--- src/rtl/hidden_cpu_pkg.sv ---
// Shared types and constants for the hidden_cpu core and its ALU.
// Latency: n/a (declarations only).
// Backpressure: n/a.
package hidden_cpu_pkg;

  // Instruction opcodes, instr[2:0].
  typedef enum logic [2:0] {
    OP_ADD = 3'd0,
    OP_SUB = 3'd1,
    OP_AND = 3'd2,
    OP_XOR = 3'd3,
    OP_MOV = 3'd4,
    OP_LDI = 3'd5,
    OP_BR  = 3'd6,
    OP_SEL = 3'd7
  } opcode_e;

  // Branch condition codes carried in the rd field of a BR.
  // Any code at or above COND_LAST+1 is never taken.
  localparam int COND_ALWAYS = 0;
  localparam int COND_C      = 1;
  localparam int COND_B      = 2;
  localparam int COND_Z      = 3;

  // Sequencer states. The register holding the state is a plain logic
  // vector compared against these constants.
  localparam logic [0:0] ST_EXEC = 1'b0;
  localparam logic [0:0] ST_IMM  = 1'b1;

  typedef enum logic [0:0] {
    EXEC = ST_EXEC,
    IMM  = ST_IMM
  } state_e;

  // Flag register layout: flags = {Z, B, C}.
  localparam int NFLAGS = 3;
  localparam int FLAG_C = 0;
  localparam int FLAG_B = 1;
  localparam int FLAG_Z = 2;

endpackage

--- src/rtl/hidden_cpu_if.sv ---
// Pin-side bundle of the core: instruction word in, display/status out.
// Latency: n/a (wiring only).
// Backpressure: none; every valid word is taken on the edge it is presented.
interface hidden_cpu_if
  import hidden_cpu_pkg::*;
#(
  parameter int DATA_W  = 8,
  parameter int INSTR_W = 8
);

  logic [INSTR_W-1:0] instr;
  logic               instr_valid;
  logic [DATA_W-1:0]  out;
  logic               imm_pending;
  logic [NFLAGS-1:0]  flags;

  // Driver side: the input pins feeding the core.
  modport master (
    output instr,
    output instr_valid,
    input  out,
    input  imm_pending,
    input  flags
  );

  // Core side.
  modport slave (
    input  instr,
    input  instr_valid,
    output out,
    output imm_pending,
    output flags
  );

endinterface

--- src/rtl/hidden_cpu_alu.sv ---
// Combinational ALU: result, next flag value and register write-enable per opcode.
// Latency: 0 cycles (pure combinational).
// Backpressure: n/a; the core decides whether the result is committed.
module hidden_alu
  import hidden_cpu_pkg::*;
#(
  parameter int DATA_W = 8
) (
  input  opcode_e           opcode,
  input  logic [DATA_W-1:0] a,
  input  logic [DATA_W-1:0] b,
  input  logic [NFLAGS-1:0] flags_in,
  output logic [DATA_W-1:0] result,
  output logic [NFLAGS-1:0] flags_out,
  output logic              we
);

  // One extra bit holds carry-out for ADD and the borrow for SUB.
  logic [DATA_W:0] sum;
  logic [DATA_W:0] diff;

  assign sum  = {1'b0, a} + {1'b0, b};
  assign diff = {1'b0, a} - {1'b0, b};

  // Opcode decode; flags not touched by an opcode keep their old value.
  always_comb begin
    result    = a;
    flags_out = flags_in;
    we        = 1'b0;
    case (opcode)
      OP_ADD: begin
        result            = sum[DATA_W-1:0];
        flags_out[FLAG_C] = sum[DATA_W];
        flags_out[FLAG_Z] = (sum[DATA_W-1:0] == '0);
        we                = 1'b1;
      end
      OP_SUB: begin
        // The borrow out of the widened subtract is exactly a < b unsigned.
        result            = diff[DATA_W-1:0];
        flags_out[FLAG_B] = diff[DATA_W];
        flags_out[FLAG_Z] = (diff[DATA_W-1:0] == '0);
        we                = 1'b1;
      end
      OP_AND: begin
        result            = a & b;
        flags_out[FLAG_Z] = ((a & b) == '0);
        we                = 1'b1;
      end
      OP_XOR: begin
        result            = a ^ b;
        flags_out[FLAG_Z] = ((a ^ b) == '0);
        we                = 1'b1;
      end
      OP_MOV: begin
        result = b;
        we     = 1'b1;
      end
      default: begin
        // LDI, BR and SEL never write a register from the ALU.
        result = a;
        we     = 1'b0;
      end
    endcase
  end

endmodule

--- src/rtl/hidden_cpu_core.sv ---
// Parametrised pin-driven core: register file, flags, pc, LDI sequencer, output mux.
// Latency: a word accepted at edge N is reflected on out/flags right after edge N.
// Backpressure: none; instr is consumed on every edge where instr_valid is high.
module hidden_cpu_core
  import hidden_cpu_pkg::*;
#(
  parameter int DATA_W  = 8,
  parameter int NREGS   = 4,
  parameter int PC_W    = 8,
  parameter int INSTR_W = 8
) (
  input  logic         clk,
  input  logic         rst,
  hidden_cpu_if.slave  bus
);

  localparam int RA_W = $clog2(NREGS);

  // Architectural state.
  logic [DATA_W-1:0] rf [NREGS];
  logic [PC_W-1:0]   pc;
  logic [NFLAGS-1:0] flags_q;
  logic              sel_out;
  logic [0:0]        state;
  logic [RA_W-1:0]   ld_rd;

  // Instruction fields; bits above the rs field are ignored.
  opcode_e         opcode;
  logic [RA_W-1:0] rd;
  logic [RA_W-1:0] rs;

  assign opcode = opcode_e'(bus.instr[2:0]);
  assign rd     = bus.instr[3 +: RA_W];
  assign rs     = bus.instr[3+RA_W +: RA_W];

  // Both operands come from the current register contents, so rd==rs
  // reads the pre-write value.
  logic [DATA_W-1:0] op_a;
  logic [DATA_W-1:0] op_b;

  assign op_a = rf[rd];
  assign op_b = rf[rs];

  // A word is either an instruction (EXEC) or the LDI payload (IMM).
  logic exec_fire;
  logic imm_fire;

  assign exec_fire = bus.instr_valid && (state == ST_EXEC);
  assign imm_fire  = bus.instr_valid && (state == ST_IMM);

  logic [DATA_W-1:0] alu_result;
  logic [NFLAGS-1:0] alu_flags;
  logic              alu_we;

  hidden_alu #(
    .DATA_W (DATA_W)
  ) u_alu (
    .opcode    (opcode),
    .a         (op_a),
    .b         (op_b),
    .flags_in  (flags_q),
    .result    (alu_result),
    .flags_out (alu_flags),
    .we        (alu_we)
  );

  // Branch condition: the rd field selects which flag gates the branch.
  logic br_taken;

  always_comb begin
    br_taken = 1'b0;
    case (int'(rd))
      COND_ALWAYS: br_taken = 1'b1;
      COND_C:      br_taken = flags_q[FLAG_C];
      COND_B:      br_taken = flags_q[FLAG_B];
      COND_Z:      br_taken = flags_q[FLAG_Z];
      default:     br_taken = 1'b0;
    endcase
  end

  // Next pc for an executed instruction; both paths wrap modulo 2^PC_W.
  // A taken branch through a zero register yields pc itself, a legal spin.
  logic [PC_W-1:0] pc_inc;
  logic [PC_W-1:0] pc_next;

  always_comb begin
    pc_inc  = pc + PC_W'(1);
    pc_next = pc_inc;
    if ((opcode == OP_BR) && br_taken) begin
      pc_next = pc + op_b[PC_W-1:0];
    end
  end

  // Program counter: every accepted word moves it; branches redirect it.
  always_ff @(posedge clk) begin
    if (rst) begin
      pc <= '0;
    end else if (imm_fire) begin
      pc <= pc_inc;
    end else if (exec_fire) begin
      pc <= pc_next;
    end
  end

  // LDI sequencer: remember the destination, then treat the next
  // accepted word as data. Reset drops any pending load.
  always_ff @(posedge clk) begin
    if (rst) begin
      state <= ST_EXEC;
      ld_rd <= '0;
    end else if (exec_fire && (opcode == OP_LDI)) begin
      state <= ST_IMM;
      ld_rd <= rd;
    end else if (imm_fire) begin
      state <= ST_EXEC;
    end
  end

  // Flags follow the ALU on every executed instruction; the ALU hands
  // back the old value for opcodes that do not affect them.
  always_ff @(posedge clk) begin
    if (rst) begin
      flags_q <= '0;
    end else if (exec_fire) begin
      flags_q <= alu_flags;
    end
  end

  // Output select toggles on SEL.
  always_ff @(posedge clk) begin
    if (rst) begin
      sel_out <= 1'b0;
    end else if (exec_fire && (opcode == OP_SEL)) begin
      sel_out <= ~sel_out;
    end
  end

  // Register file: reset to r[i]=i, single-register write-back otherwise.
  // The LDI payload is zero-extended or truncated to the register width.
  always_ff @(posedge clk) begin
    if (rst) begin
      for (int i = 0; i < NREGS; i++) begin
        rf[i] <= DATA_W'(i);
      end
    end else if (imm_fire) begin
      rf[ld_rd] <= DATA_W'(bus.instr);
    end else if (exec_fire && alu_we) begin
      rf[rd] <= alu_result;
    end
  end

  // Outputs are decoded from state registers only.
  assign bus.out         = sel_out ? rf[NREGS-1] : DATA_W'(pc);
  assign bus.imm_pending = (state == ST_IMM);
  assign bus.flags       = flags_q;

endmodule

--- src/flat_wrapper.sv ---
// flat-port wrapper written by rule: the top's interface ports become plain ports
module hidden_cpu_core_flat import hidden_cpu_pkg::*;
#(
  parameter int DATA_W  = 8,
  parameter int NREGS   = 4,
  parameter int PC_W    = 8,
  parameter int INSTR_W = 8
)
  (clk, rst, bus_instr, bus_instr_valid, bus_out, bus_imm_pending, bus_flags);
  hidden_cpu_if #(.DATA_W(DATA_W), .INSTR_W(INSTR_W)) bus_i ();
  input  logic clk;
  input  logic rst;
  input wire logic [$bits(bus_i.instr)-1:0] bus_instr;
  input wire logic [$bits(bus_i.instr_valid)-1:0] bus_instr_valid;
  output wire logic [$bits(bus_i.out)-1:0] bus_out;
  output wire logic [$bits(bus_i.imm_pending)-1:0] bus_imm_pending;
  output wire logic [$bits(bus_i.flags)-1:0] bus_flags;
  assign bus_i.instr = bus_instr;
  assign bus_i.instr_valid = bus_instr_valid;
  assign bus_out = bus_i.out;
  assign bus_imm_pending = bus_i.imm_pending;
  assign bus_flags = bus_i.flags;
  hidden_cpu_core #(.DATA_W(DATA_W), .NREGS(NREGS), .PC_W(PC_W), .INSTR_W(INSTR_W)) u_core (.clk(clk), .rst(rst), .bus(bus_i));
endmodule
--- config.mk ---
export PLATFORM = asap7
export DESIGN_NAME = hidden_cpu_core_flat
export DESIGN_NICKNAME = d
export VERILOG_FILES = /design/src/rtl/hidden_cpu_pkg.sv /design/src/rtl/hidden_cpu_if.sv /design/src/rtl/hidden_cpu_alu.sv /design/src/rtl/hidden_cpu_core.sv /design/src/flat_wrapper.sv
export SDC_FILE = /design/constraint.sdc
export NUM_CORES = 1
export LEC_CHECK = 0
export ABC_AREA = 0
export BUFFER_PORTS_ARGS = -buffer_cell BUFx4_ASAP7_75t_R
export CAP_MARGIN = 20
export CORE_MARGIN = 1.5
export CORE_UTILIZATION = 60
export CORNER = TC
export CTS_BUF_LIST = BUFx8_ASAP7_75t_R
export CTS_CLUSTER_DIAMETER = 40
export DETAILED_ROUTE_END_ITERATION = 7
export GPL_ROUTABILITY_DRIVEN = 0
export GPL_TIMING_DRIVEN = 0
export PLACE_DENSITY = 0.91
export SLEW_MARGIN = 5
export SYNTH_ARGS = -nofsm -noshare
export SYNTH_HDL_FRONTEND = slang
export SYNTH_SLANG_ARGS = --single-unit
export TNS_END_PERCENT = 50
--- constraint.sdc ---
# times in ps, capacitances in fF
create_clock -name clk -period 610 [get_ports clk]
set_input_delay 91.5 -clock clk [delete_from_list [all_inputs] [get_ports clk]]
set_output_delay 91.5 -clock clk [all_outputs]
set_load 2 [all_outputs]
# == Word level (Yosys, flattened, before mapping) ==
# Memory sizes are Yosys's and may differ from the RTL's.
# Cells that the tools add are included.
# word_totals
regBits,15
ram_bits,32
mem_count,1
out_inout_bits,12
# mem_list
name,depth,width,read_ports,rd_ports_with_merged_regs,wr,line_no,source
u_core.rf,4,8,3,0,4,hidden_cpu_core.sv:20,logic [DATA_W-1:0] rf [NREGS];
# classes
mux,25
eq_ne,10
reduce_logical,21
n_addsub,4
bitwise_logic,4
# ops
op,n
8-bit two-way mux,6
8-bit one-hot mux with 5 select lines,1
8-bit logical NOT,4
8-bit OR reduction,2
1-bit two-way mux,14
3-bit equality test (second input constant),4
8-bit by 8-bit adder with 9-bit output,1
8-bit by 8-bit subtractor with 9-bit output,1
8-bit by 1-bit adder with 8-bit output (second input constant),1
8-bit adder,1
8-bit bitwise AND,1
1-bit one-hot mux with 4 select lines,2
8-bit bitwise XOR,1
3-bit by 2-bit equality test with 1-bit output (second input constant),2
1-bit logical AND,6
2-bit AND reduction,3
5-bit OR reduction,1
2-bit equality test (second input constant),2
2-bit two-way mux,2
2-bit nonzero test,2
4-bit nonzero test,1
3-bit by 1-bit equality test with 1-bit output (second input constant),1
3-bit logical NOT,1
2-bit by 1-bit equality test with 1-bit output (second input constant),1
other kinds (2),3

# == Logic depth before layout (Yosys ltp) ==
# Gate-level depths: netlist (run 1).
# depth
depth_word,10
depth_mapped,14
depth_no_buf,12

# == Modules after synthesis ==
# From an unflattened synthesis (run 1), not the netlist that was laid out.
# unflattened
hier_cells,663
hier_area_um2,74.941
# by_module_without_submodules
module,seq_area_each_um2,instances,cells_per_inst,area_each_um2
hidden_cpu_core,13.705,1,432,49.820
hidden_alu,0.000,1,231,25.121

# == Worst setup path after synthesis (run 1) ==
# Ideal clock, no wire load.
# synth_timing
path_kind,input -> register
from,input bus_instr[5]
to,register u_core.pc[7]
arrival_time_ps,478.0
setup_ps,20.7
stages,14
slack_ps,111.3
path_cell_list,BUFx6f -> INVx5 -> BUFx12f -> OA211x2 -> AOI21x1 -> FAx1 -> FAx1 -> INVx1 -> OA31x2 -> OA33x2 -> MAJx2 -> AO21x1 -> AND5x1 -> NOR3x1
# synth_between
elab_chain_len,5
# synth_rtl
item,line_no,source
"start, declared",flat_wrapper.sv:13,input wire logic [$bits(bus_i.instr)-1:0] bus_instr;
memory 4 x 8 bit,--,
8-bit adder,hidden_cpu_core.sv:90,pc_next = pc + op_b[PC_W-1:0];
8-bit two-way mux,hidden_cpu_core.sv:89,if ((opcode == OP_BR) && br_taken) begin
8-bit two-way mux,hidden_cpu_core.sv:100,end else if (exec_fire) begin
8-bit two-way mux,hidden_cpu_core.sv:98,end else if (imm_fire) begin
"end signal, assigned",hidden_cpu_core.sv:99,pc <= pc_inc;
"end signal, assigned",hidden_cpu_core.sv:101,pc <= pc_next;
"end, declared",hidden_cpu_core.sv:21,logic [PC_W-1:0] pc;
# No other way between the ends. The select of a mux whose other input is x is not followed.
# A chain may end at the register's enable or synchronous reset.

# == Final worst setup path (run 1) ==
# layout_timing
from,input bus_instr[5]
to,register u_core.pc[6]
# The elaborated chain is that of the path after synthesis.

==> load_flow_metrics.sql, run 1 <==
INSERT INTO impl_metrics (metric_group, metric, value, unit) VALUES
('outcome', 'run_status', 'finished, final reports clean', ''),
('worst_hold_path', 'min_delay_worst_endpoint', 'u_core.bus.flags[1]$_SDFFE_PP0P_', ''),
('yosys', 'syn-cell-area', '77.2', 'sq um'),
('detailed_routing', 'drc', '0', ''),
('yosys', 'synth_top_cells_by_area', 'DFFHQNx1_ASAP7_75t_R 18%, AO21x1_ASAP7_75t_R 8.2%, AO211x2_ASAP7_75t_R 6.0%', ''),
('sta', 'worst_pin_slew', '97.5', 'ps'),
('yosys', 'synth_warnings', '1', ''),
('sta', 'final-hold-violation-count', '0', ''),
('detailed_routing', 'routed_via_density', '8.68', ''),
('setup_path', 'cp_max_fo', '10', ''),
('die', 'core_area', '125', 'sq um'),
('clock_tree', 'ctsLongestPathBuffers', '2', ''),
('sta', 'rsz0062_at_grt', 'false', ''),
('clock_tree', 'clock-sinks', '47', ''),
('detailed_routing', 'detail_route.first_pass.iterations', '4', ''),
('yosys', 'synth_async_sr_flop_share', '0', ''),
('power', 'total_leakage_power', '71.8', 'nW'),
('clock_tree', 'post_cts_resize_count', '0', ''),
('global_route', 'grtUsageTotal', '0.114', ''),
('detailed_routing', 'wl_m3', '988', 'um'),
('die', 'floorplan.die_area', '206', 'sq um'),
('setup_path', 'timing.setup.critical_path_class', 'in2reg', ''),
('setup_path', 'reg2reg_depth', '11', ''),
('sta', 'worst_clock_skew', '3.03', 'ps'),
('place', 'port-buffer-count', '16', ''),
('setup_path', 'regToRegEndpoint', 'u_core.pc[6]$_SDFFE_PP0P_', ''),
('detailed_routing', 'final_routed_wirelength', '1960', 'um'),
('finish', 'finished_cell_area', '82.3', 'sq um'),
('setup_path', 'cpPeakStageDelay', '49', 'ps'),
('die', 'die_y', '14.3', 'um'),
('finish', 'most_frequent_standard_cell_in_the_layout_excluding_fill_and_tap_cells', 'AO21x1_ASAP7_75t_R', ''),
('place', 'dp.final_hpwl', '1580', 'um'),
('setup_path', 'worstSetupStartpointType', 'primary input', ''),
('die', 'chipWidth', '14.3', 'um'),
('setup_path', 'critical-path-slowest-cell', 'AOI21x1_ASAP7_75t_R', ''),
('clock_tree', 'h-tree-depth', '2', ''),
('setup_path', 'path_delay_family', 'adder cells', ''),
('sta', 'fin_hold_ws', '73.3', 'ps'),
('power', 'power', '319', 'uW'),
('sta', 'finalSetupViolCount', '0', ''),
('detailed_routing', 'vias', '6477', ''),
('power', 'power_density', '3880', 'mW/mm^2'),
('sta', 'period_needed', '467', 'ps'),
('setup_path', 'worst_setup_slack_for_register_to_register_paths', '155', 'ps'),
('flow_run', 'cap_violations', '0', ''),
('setup_path', 'crit_path_end_kind', 'flip-flop', ''),
('sta', 'final_tns_setup', '0', 'ps'),
('yosys', 'synth.top_cell.area_share', '0.178', ''),
('sta', 'slew-limit-headroom', '0.695', ''),
('global_route', 'grt_first_pass_wirelength', '3010', 'um'),
('yosys', 'syn-num-nets', '656', ''),
('global_route', 'via_count_of_the_first_global_routing_pass', '5891', ''),
('setup_path', 'cp.arrival', '506', 'ps'),
('finish', 'finalNetCount', '679', ''),
('finish', 'mostFrequentLayoutCells', '72 x AO21x1_ASAP7_75t_R, 56 x INVx1_ASAP7_75t_R, 52 x NAND2x1_ASAP7_75t_R, 47 x DFFHQNx1_ASAP7_75t_R, 41 x AND2x2_ASAP7_75t_R', ''),
('detailed_routing', 'first_iter_violations', '178', ''),
('sta', 'timing.fmax', '2.14', 'GHz'),
('yosys', 'synth_seq_area_share', '0.178', ''),
('sta', 'finalCritPeriodShare', '0.766', ''),
('yosys', 'synth_cells', '640', ''),
('clock_tree', 'cts_post_setup_buffers_inserted', '0', ''),
('yosys', 'synth_area_per_cell', '0.121', 'sq um'),
('detailed_routing', 'wl_per_cell', '2.63', 'um'),
('global_route', 'globalRoute.totalOverflow', '0', ''),
('setup_path', 'critical_path.cell_chain', 'BUFx6f, INVx5, BUFx12f, OA211x2, AOI21x1, FAx1, FAx1, FAx1, MAJx2, MAJx2, XNOR2x2, AND3x1, OA21x2', ''),
('clock_tree', 'worst_setup_hold_path_clk_slew', '17', 'ps'),
('sta', 'slew_viol_final', '0', ''),
('setup_path', 'critPathMostFrequentCell', 'FAx1_ASAP7_75t_R', ''),
('setup_path', 'worst_r2r_startpoint', 'u_core.rf[2][1]$_SDFFCE_PN1P_', ''),
('finish', 'layout-drive-gt1-share', '0.393', ''),
('power', 'peak_supply_drop', '1.66', 'mV');
[worst max path at each step]
| stage | slack, ps | from | cells past startpoint | end |
|---|---|---|---|---|
| 3_5_place_dp | 86 | bus_instr[5] | 13 | u_core.pc[6]$_SDFFE_PP0P_ |
| 5_1_grt | 132 | bus_instr[5] | 13 | u_core.pc[6]$_SDFFE_PP0P_ |
| 6_report | 143 | bus_instr[5] | 13 | u_core.pc[6]$_SDFFE_PP0P_ |
| 3_3_place_gp | 88 | bus_instr[5] | 14 | u_core.pc[7]$_SDFFE_PP0P_ |
| 4_1_cts | 144 | bus_instr[5] | 13 | u_core.pc[6]$_SDFFE_PP0P_ |
| 2_1_floorplan | 111 | bus_instr[5] | 14 | u_core.pc[7]$_SDFFE_PP0P_ |
[cell usage after synthesis, types with 13 or more instances]
library cell and number:
AO221x1_ASAP7_75t_R 14, INVx1_ASAP7_75t_R 55, AO211x2_ASAP7_75t_R 20, AND3x1_ASAP7_75t_R 25, OR3x1_ASAP7_75t_R 25, AO21x1_ASAP7_75t_R 72, AOI211x1_ASAP7_75t_R 13, OA211x2_ASAP7_75t_R 24
NOR2x1_ASAP7_75t_R 24, AOI21x1_ASAP7_75t_R 17, OR2x2_ASAP7_75t_R 13, OA21x2_ASAP7_75t_R 40, NAND2x1_ASAP7_75t_R 52, BUFx2_ASAP7_75t_R 21, AND2x2_ASAP7_75t_R 41, XNOR2x2_ASAP7_75t_R 22
DFFHQNx1_ASAP7_75t_R 47
[layout make-up]
class	count	area (sq um)
Multi-Input combinational cell	496	57.1
Fill cell	634	42.7
Sequential cell	47	13.7
Buffer	36	3.54
Inverter	61	2.84
Tap cell	82	2.39
Timing Repair Buffer	16	1.63
Clock buffer	5	0.875
Clock inverter	3	0.190
[kinds of logic (layout without fill, tap and decap cells)]
group	count (synthesis)	after routing	synth area share
xor+xnor	25	25	0.0519
compound gates	247	247	0.409
fa+ha+maj	15	15	0.0302
simple gates	209	209	0.249
flops	47	47	0.178
buf+inv	97	121	0.0827
[through the flow]
step / utilization / setup slack [ps] / instances
after floorplan: - / 111 / 640
after global placement: 0.650 / 88.1 / 738
after detailed placement: 0.650 / 86.1 / 738
after CTS: 0.659 / 144 / 746
after global routing: 0.659 / 132 / 746
final: 0.659 / 143 / 746
[per-layer routing]
layer / global-route usage / share of wire
M4: 0.0420 / 0.16
M2: 0.239 / 0.31
M5: 0.0290 / 0.032
M7: 0 / 0
M3: 0.242 / 0.50
M6: 0 / 0.0015
[tightest hold or removal path: stages (launching register included)]
cell and delay (ps):
DFFHQNx1_ASAP7_75t_R 50, INVx1_ASAP7_75t_R 17, OAI21x1_ASAP7_75t_R 11, AOI21x1_ASAP7_75t_R 9
[report_power, final]
part / internal, mW / leakage (nW) / switching (mW)
Sequential: 0.0997 / 10.4 / 0.00623
Combinational: 0.0693 / 60.0 / 0.0814
Clock: 0.0296 / 1.37 / 0.0331
Total: 0.199 / 71.8 / 0.121
[flip-flops by register name, summed over array words and instances, names as in the netlist]
name,flops
u_core.rf,32
u_core.pc,8
u_core.bus.flags,3
u_core.ld_rd,2
u_core.bus.imm_pending,1
u_core.sel_out,1
Note: power is estimated with default switching activity, not from simulation.
==> run 2: changes to the inputs <==
- CORE_UTILIZATION: 60 -> 58
- PLACE_DENSITY: 0.91 -> 0.92
- clock period: 610 -> 390 ps (I/O delays scaled with it)
==> load_flow_metrics.sql, run 2 (synthesized netlist as in run 1, its figures left out) <==
INSERT INTO impl_metrics (metric_group, metric, value, unit) VALUES
('die', 'initial_cell_density_of_the_core', '0.592', ''),
('setup_path', 'cp-endpoint', 'u_core.pc[7]$_SDFFE_PP0P_', ''),
('setup_path', 'critical-path-slowest-cell', 'DFFHQNx1_ASAP7_75t_R', ''),
('clock_tree', 'cts_hold_buf', '0', ''),
('clock_tree', 'clock-sinks', '47', ''),
('detailed_routing', 'detail_route.first_pass.iterations', '4', ''),
('finish', 'area_growth', '9.95', '%'),
('finish', 'mostFrequentLayoutCells', '72 x AO21x1_ASAP7_75t_R, 54 x INVx1_ASAP7_75t_R, 52 x NAND2x1_ASAP7_75t_R, 46 x DFFHQNx1_ASAP7_75t_R, 41 x AND2x2_ASAP7_75t_R', ''),
('place', 'post-place-ws', '-94.1', 'ps'),
('power', 'total_leakage_power', '75.9', 'nW'),
('die', 'die_y', '14.5', 'um'),
('die', 'chipWidth', '14.5', 'um'),
('sta', 'worst_pin_slew', '87.0', 'ps'),
('sta', 'slew-limit-headroom', '0.728', ''),
('die', 'std_cell_rows', '42', ''),
('global_route', 'grtUsageTotal', '0.113', ''),
('sta', 'finalCritPeriodShare', '1.03', ''),
('sta', 'slew_viol_final', '0', ''),
('setup_path', 'worstPathRequired', '430', 'ps'),
('setup_path', 'cp_max_fo', '2', ''),
('finish', 'finalNetCount', '703', ''),
('outcome', 'run_status', 'finished with violations', ''),
('power', 'power_density', '6090', 'mW/mm^2'),
('detailed_routing', 'route.antenna.remaining_nets', '0', ''),
('setup_path', 'path_delay_family', 'compound AO/OA/AOI/OAI gates', ''),
('die', 'pin_count', '23', ''),
('sta', 'rsz0062_at_grt', 'true', ''),
('finish', 'largest_reg_flops', '32', ''),
('detailed_routing', 'vias', '6554', ''),
('sta', 'finalSetupViolCount', '15', ''),
('setup_path', 'worst_r2r_startpoint', 'u_core.rf[2][0]$_SDFFCE_PN0P_', ''),
('clock_tree', 'h-tree-depth', '2', ''),
('detailed_routing', 'wl_per_cell', '2.59', 'um'),
('die', 'core_area', '130', 'sq um'),
('die', 'floorplan.die_area', '211', 'sq um'),
('setup_path', 'worst_setup_slack_for_register_to_register_paths', '-11', 'ps'),
('flow_run', 'cap_violations', '0', ''),
('global_route', 'via_count_of_the_first_global_routing_pass', '5791', ''),
('clock_tree', 'ctsLongestPathBuffers', '2', ''),
('sta', 'worst_clock_skew', '3.74', 'ps'),
('sta', 'timing.fmax', '2.49', 'GHz'),
('clock_tree', 'clkLatencyLatePin', '52', 'ps'),
('setup_path', 'setup.worst_path.start', 'u_core.rf[2][0]$_SDFFCE_PN0P_', ''),
('sta', 'setup_ws', '-11.5', 'ps'),
('setup_path', 'path_buf_inv', '1', ''),
('setup_path', 'cp.arrival', '441', 'ps'),
('global_route', 'grt_start_max_net_pins', '16', ''),
('clock_tree', 'tritoncts', 'done', ''),
('setup_path', 'crit_path_end_kind', 'flip-flop', ''),
('setup_path', 'timing.setup.critical_path_class', 'reg2reg', ''),
('place', 'dp.final_hpwl', '1540', 'um'),
('setup_path', 'critical_path.cell_chain', 'AND2x2, AO211x2, AO21x1, FAx1, FAx1, INVx1, OA31x2, OA33x2, MAJx2, AO21x1, AND5x1, NOR3x1', ''),
('setup_path', 'reg2reg_depth', '12', ''),
('finish', 'most_frequent_standard_cell_in_the_layout_excluding_fill_and_tap_cells', 'AO21x1_ASAP7_75t_R', ''),
('setup_path', 'worstSetupPathDepth', '12', ''),
('detailed_routing', 'first_iter_violations', '169', ''),
('detailed_routing', 'final_routed_wirelength', '2000', 'um'),
('global_route', 'globalRoute.totalOverflow', '0', ''),
('sta', 'final-hold-violation-count', '0', ''),
('setup_path', 'regToRegEndpoint', 'u_core.pc[7]$_SDFFE_PP0P_', ''),
('power', 'power', '517', 'uW'),
('finish', 'antennaDiodeCount', '0', ''),
('clock_tree', 'clock-root-buffer', 'BUFx8_ASAP7_75t_R', ''),
('setup_path', 'cpPeakStageDelay', '58', 'ps'),
('detailed_routing', 'drc', '0', ''),
('clock_tree', 'worst_setup_hold_path_clk_slew', '20', 'ps'),
('finish', 'layout-drive-gt1-share', '0.424', ''),
('power', 'peak_supply_drop', '2.01', 'mV'),
('detailed_routing', 'routed_via_density', '8.49', ''),
('finish', 'regMostFlops', 'u_core.rf', ''),
('global_route', 'grt_first_pass_wirelength', '3050', 'um'),
('outcome', 'violations', 'negative setup slack', ''),
('clock_tree', 'cts-buffers-inserted', '5', ''),
('setup_path', 'worstSetupStartpointType', 'flip-flop', ''),
('worst_hold_path', 'hold_path_class', 'in2reg', ''),
('sta', 'period_needed', '401', 'ps'),
('place', 'port-buffer-count', '16', '');
==> run 2: changes by cell type in the layout (fill, tap and decap cells not counted), sizes merged <==
| cell | change |
|---|---|
| BUF | +24 |
==> run 2: layout make-up <==
| type | count | area (sq um) |
|---|---|---|
| Timing Repair Buffer | 40 | 3.79 |
| Fill cell | 638 | 45.6 |
| Buffer | 36 | 3.78 |
| Clock inverter | 3 | 0.233 |
| Clock buffer | 5 | 0.875 |
| Multi-Input combinational cell | 496 | 57.2 |
| Sequential cell | 47 | 13.7 |
| Inverter | 61 | 2.87 |
| Tap cell | 84 | 2.45 |
==> run 2: worst min path at each step <==
stage	from	to	slack, ps	cells past startpoint
global placement	u_core.bus.flags[1]$_SDFFE_PP0P_	u_core.bus.flags[1]$_SDFFE_PP0P_	69	3
floorplan	u_core.rf[3][2]$_DFFE_PP_	u_core.rf[3][2]$_DFFE_PP_	70	2
detailed placement	u_core.bus.flags[1]$_SDFFE_PP0P_	u_core.bus.flags[1]$_SDFFE_PP0P_	71	3
CTS	bus_instr[7]	u_core.rf[2][7]$_SDFFCE_PN0P_	63	3
finish	bus_instr[7]	u_core.rf[2][7]$_SDFFCE_PN0P_	64	3
global route	bus_instr[7]	u_core.rf[2][7]$_SDFFCE_PN0P_	63	3
==> run 2: worst reg2reg max path: stages, from the launching register on <==
cell and delay (ps):
DFFHQNx1_ASAP7_75t_R 58, AND2x2_ASAP7_75t_R 27, AO211x2_ASAP7_75t_R 27, AO21x1_ASAP7_75t_R 26, FAx1_ASAP7_75t_R 26, FAx1_ASAP7_75t_R 42, INVx1_ASAP7_75t_R 23, OA31x2_ASAP7_75t_R 27
OA33x2_ASAP7_75t_R 41, MAJx2_ASAP7_75t_R 31, AO21x1_ASAP7_75t_R 26, AND5x1_ASAP7_75t_R 25, NOR3x1_ASAP7_75t_R 11
==> run 2: where the power goes <==
part	total (mW)	switching, mW	internal, mW
sequential	0.165	0.00940	0.156
combinational	0.250	0.131	0.119
clock	0.101	0.0534	0.0472
total	0.517	0.194	0.323
==> run 2: metal layers <==
metal	vias up	wire length (um)	global-route usage	share of wire
M6	0	0	0	0
M5	2	57	0.0256	0.029
M3	588	1020	0.241	0.51
M2	3504	602	0.246	0.30
M1	2402	-	-	-
M4	58	317	0.0322	0.16
M7	-	0	0	0
==> run 2: metrics by stage <==
stage	setup TNS (ps)	hold WS (ps)	utilization	area, sq um	std cells
floorplan	-367	69.8	-	77.4	640
global route	-216	62.5	0.651	84.9	772
detailed placement	-1319	70.8	0.625	81.5	740
global placement	-1227	69.5	0.625	81.5	740
finish	-82.3	63.7	0.651	84.9	772
CTS	-60.9	62.7	0.647	84.4	767
==> run 2: what timing repair did <==
| action | CTS | global route |
|---|---|---|
| setup buffers | 19 | 6 |
| pin swaps | 18 | 12 |
| resized for setup | 4 | 4 |
| setup endpoints to repair | 19 | 23 |
==> run 3: changes to the inputs <==
- CORE_UTILIZATION: 58 -> 25
- PLACE_DENSITY: 0.92 -> 0.54
- SYNTH_HIERARCHICAL: unset -> 1
- SYNTH_MINIMUM_KEEP_SIZE: unset -> 0
==> load_flow_metrics.sql, run 3 <==
INSERT INTO impl_metrics (metric_group, metric, value, unit) VALUES
('yosys', 'post_synth_and_or_nand_nor_area_fraction', '0.237', ''),
('yosys', 'synth_area_per_cell', '0.113', 'sq um'),
('setup_path', 'timing.setup.critical_path_class', 'reg2reg', ''),
('detailed_routing', 'wl_per_cell', '2.48', 'um'),
('setup_path', 'worst_setup_slack_for_register_to_register_paths', '-69', 'ps'),
('finish', 'mostFrequentLayoutCells', '74 x INVx1_ASAP7_75t_R, 74 x AO21x1_ASAP7_75t_R, 59 x NAND2x1_ASAP7_75t_R, 52 x OA21x2_ASAP7_75t_R', ''),
('sta', 'finalSetupViolCount', '30', ''),
('die', 'chipWidth', '20.3', 'um'),
('sta', 'worst_pin_slew', '92.5', 'ps'),
('detailed_routing', 'route.m4.wl', '151', 'um'),
('die', 'initial_cell_density_of_the_core', '0.255', ''),
('sta', 'period_needed', '459', 'ps'),
('yosys', 'area_fraction_in_compound_gates_after_synthesis', '0.372', ''),
('outcome', 'run_status', 'finished with violations', ''),
('setup_path', 'worstPathRequired', '438', 'ps'),
('detailed_routing', 'route.antenna.remaining_nets', '0', ''),
('setup_path', 'cp_max_fo', '6', ''),
('global_route', 'via_count_of_the_first_global_routing_pass', '5558', ''),
('clock_tree', 'cts-buffers-inserted', '5', ''),
('setup_path', 'cp-endpoint', 'u_core/rf[0][7]$_SDFFCE_PN0P_', ''),
('setup_path', 'regToRegEndpoint', 'u_core/rf[0][7]$_SDFFCE_PN0P_', ''),
('setup_path', 'crit_path_end_kind', 'flip-flop', ''),
('clock_tree', 'clock-sinks', '47', ''),
('yosys', 'synth_cells', '663', ''),
('setup_path', 'worstSetupPathDepth', '12', ''),
('finish', 'area_growth', '15.0', '%'),
('finish', 'largest_reg_flops', '32', ''),
('sta', 'setup_ws', '-68.8', 'ps'),
('sta', 'slew_viol_final', '0', ''),
('yosys', 'synth_xor_area_frac', '0.0737', ''),
('yosys', 'synth_top_cells_by_area', 'DFFHQNx1_ASAP7_75t_R 18%, AO21x1_ASAP7_75t_R 8.9%, OA21x2_ASAP7_75t_R 7.1%', ''),
('detailed_routing', 'wl_m3', '1030', 'um'),
('yosys', 'ys_types', '51', ''),
('yosys', 'post-synth-top-count-cell', 'INVx1_ASAP7_75t_R', ''),
('yosys', 'syn-num-nets', '676', ''),
('yosys', 'netlist.top_cell.by_area', 'DFFHQNx1_ASAP7_75t_R', ''),
('die', 'die_y', '20.3', 'um'),
('power', 'power_density', '6260', 'mW/mm^2'),
('clock_tree', 'h-tree-depth', '2', ''),
('power', 'total_leakage_power', '79.8', 'nW'),
('setup_path', 'path_buf_inv', '1', ''),
('detailed_routing', 'detail_route.first_pass.iterations', '4', ''),
('yosys', 'synth_seq_area_share', '0.183', ''),
('detailed_routing', 'drc', '0', ''),
('sta', 'worst_clock_skew', '3.64', 'ps'),
('global_route', 'grt_first_pass_wirelength', '3080', 'um'),
('setup_path', 'critical-path-slowest-cell', 'DFFHQNx1_ASAP7_75t_R', ''),
('setup_path', 'critical_path.cell_chain', 'BUFx3, NAND2x1, OA211x2, AO21x1, XOR2x2, AND4x1, AOI211x1, XNOR2x1, AO222x2, OR3x1, AO32x2, OA21x2', ''),
('global_route', 'grt_start_max_net_pins', '17', ''),
('detailed_routing', 'routed_via_density', '7.52', ''),
('detailed_routing', 'vias', '6415', ''),
('setup_path', 'cp.arrival', '507', 'ps'),
('flow_run', 'cap_violations', '0', ''),
('finish', 'regMostFlops', 'u_core/rf', ''),
('setup_path', 'setup.worst_path.start', 'u_core/rf[2][6]$_SDFFCE_PN0P_', ''),
('place', 'dp.final_hpwl', '1620', 'um'),
('detailed_routing', 'first_iter_violations', '133', ''),
('finish', 'core_utilization_of_the_finished_layout', '0.293', ''),
('setup_path', 'path_delay_family', 'compound AO/OA/AOI/OAI gates', ''),
('clock_tree', 'clock-root-buffer', 'BUFx8_ASAP7_75t_R', ''),
('die', 'core_area', '294', 'sq um'),
('worst_hold_path', 'hold-path-cell-count', '3', ''),
('place', 'port-buffer-count', '18', ''),
('clock_tree', 'tritoncts', 'done', ''),
('die', 'floorplan.die_area', '413', 'sq um'),
('yosys', 'synth.top_cell.area_share', '0.183', ''),
('die', 'pin_count', '23', ''),
('sta', 'timing.fmax', '2.18', 'GHz'),
('die', 'std_cell_rows', '63', ''),
('sta', 'rsz0062_at_grt', 'true', ''),
('clock_tree', 'cts_hold_buf', '0', ''),
('setup_path', 'cpPeakStageDelay', '65', 'ps'),
('yosys', 'ys_top_cells_by_count', '80 x INVx1_ASAP7_75t_R, 76 x AO21x1_ASAP7_75t_R, 60 x NAND2x1_ASAP7_75t_R', ''),
('sta', 'finalCritPeriodShare', '1.18', ''),
('global_route', 'grtUsageTotal', '0.0597', ''),
('setup_path', 'worstSetupStartpointType', 'flip-flop', ''),
('power', 'peak_supply_drop', '1.70', 'mV'),
('clock_tree', 'clkLatencyLatePin', '52', 'ps'),
('setup_path', 'worst_r2r_startpoint', 'u_core/rf[2][6]$_SDFFCE_PN0P_', ''),
('outcome', 'violations', 'negative setup slack', ''),
('clock_tree', 'ctsLongestPathBuffers', '2', ''),
('clock_tree', 'worst_setup_hold_path_clk_slew', '21', 'ps'),
('finish', 'layout-drive-gt1-share', '0.442', ''),
('sta', 'slew-limit-headroom', '0.711', ''),
('sta', 'final_tns_setup', '-1622', 'ps'),
('yosys', 'synth-adder-area-share', '0.0247', ''),
('yosys', 'syn-cell-area', '74.9', 'sq um'),
('finish', 'finalNetCount', '739', ''),
('yosys', 'synth_warnings', '34', ''),
('yosys', 'synth_async_sr_flop_share', '0', ''),
('detailed_routing', 'm2Wirelength', '884', 'um'),
('worst_hold_path', 'hold_path_class', 'in2reg', ''),
('sta', 'fin_hold_ws', '57.2', 'ps'),
('sta', 'final-hold-violation-count', '0', ''),
('global_route', 'globalRoute.totalOverflow', '0', ''),
('yosys', 'main_combinational_cell_family_by_area_after_synthesis', 'compound AO/OA/AOI/OAI gates', ''),
('finish', 'antennaDiodeCount', '0', ''),
('yosys', 'yosys_reg_bits', '47', ''),
('detailed_routing', 'final_routed_wirelength', '2110', 'um'),
('setup_path', 'reg2reg_depth', '12', ''),
('yosys', 'synth_ff_type', 'DFFHQNx1_ASAP7_75t_R', '');
-- run 3: cell types whose count changed in the layout (fill, tap and decap cells not counted), sizes merged, moves of 12 or more --
cell	before	now
OA211	24	36
INV	64	87
OA21	40	52
AND2	41	27
AO211	20	1
BUF	81	112
-- run 3: power breakdown --
part | switching [mW] | total (mW) | internal (mW)
clock network | 0.0566 | 0.105 | 0.0484
logic | 0.135 | 0.273 | 0.137
registers | 0.00770 | 0.162 | 0.154
total | 0.200 | 0.539 | 0.340
-- run 3: logic make-up (layout without fill, tap and decap cells) --
kind of cell	Yosys count	in the layout
flip-flops	47	47
buffers and inverters	135	199
XOR/XNOR	34	34
AO/OA/AOI/OAI	243	243
adder cells (fa/ha/maj)	13	13
AND/OR/NAND/NOR	191	191
-- run 3: metrics by stage --
step	instance area [sq um]	std cells	total power [mW]	setup slack [ps]
floorplan	75.6	663	0.377	-105
global placement	81.1	807	0.415	-190
detailed placement	81.1	807	0.415	-190
CTS	83.8	831	0.526	-79.9
global route	86.2	853	0.555	-80.2
finish	86.2	853	0.539	-68.8
-- run 3: worst min-delay path, cell delays in order --
cell	delay [ps]
BUFx3_ASAP7_75t_R	22
OR2x2_ASAP7_75t_R	29
OAI22x1_ASAP7_75t_R	10
-- run 3: how the worst min path moves through the flow --
stage,startpoint,endpoint,slack (ps)
2_1_floorplan,u_core/rf[3][1]$_DFFE_PP_,u_core/rf[3][1]$_DFFE_PP_,64
3_3_place_gp,u_core/rf[3][6]$_DFFE_PP_,u_core/rf[3][6]$_DFFE_PP_,66
3_5_place_dp,u_core/rf[3][1]$_DFFE_PP_,u_core/rf[3][1]$_DFFE_PP_,65
4_1_cts,rst,u_core/pc[6]$_SDFFE_PP0P_,54
5_1_grt,rst,u_core/pc[6]$_SDFFE_PP0P_,55
6_report,rst,u_core/pc[6]$_SDFFE_PP0P_,57
-- run 3: what timing repair did --
item | 4_1_cts | 5_1_grt
setup buffers | 16 | 23
endpoints found under the hold margin | 0 | 0
endpoints found under the setup margin | 31 | 35
pin swaps | 28 | 27
resized for setup | 9 | 18
-- run 3: per-layer routing --
layer | part of all wire | track usage | up-vias
M7 | 0 | 0 | -
M3 | 0.49 | 0.123 | 339
M1 | - | - | 2443
M4 | 0.071 | 0.0106 | 39
M5 | 0.022 | 0.0114 | 0
M6 | 0 | 0 | 0
M2 | 0.42 | 0.143 | 3594
-- run 3: area by class of cell --
type                    count  area (sq um)
multi-input cells         481          53.3
clock buffers               5         0.875
inverters                  84          3.92
clock inverters             3         0.292
flip-flops and latches     47          13.7
well taps                 126          3.67
repair buffers             57          5.42
plain buffers              50          4.96
fillers                  1365           208
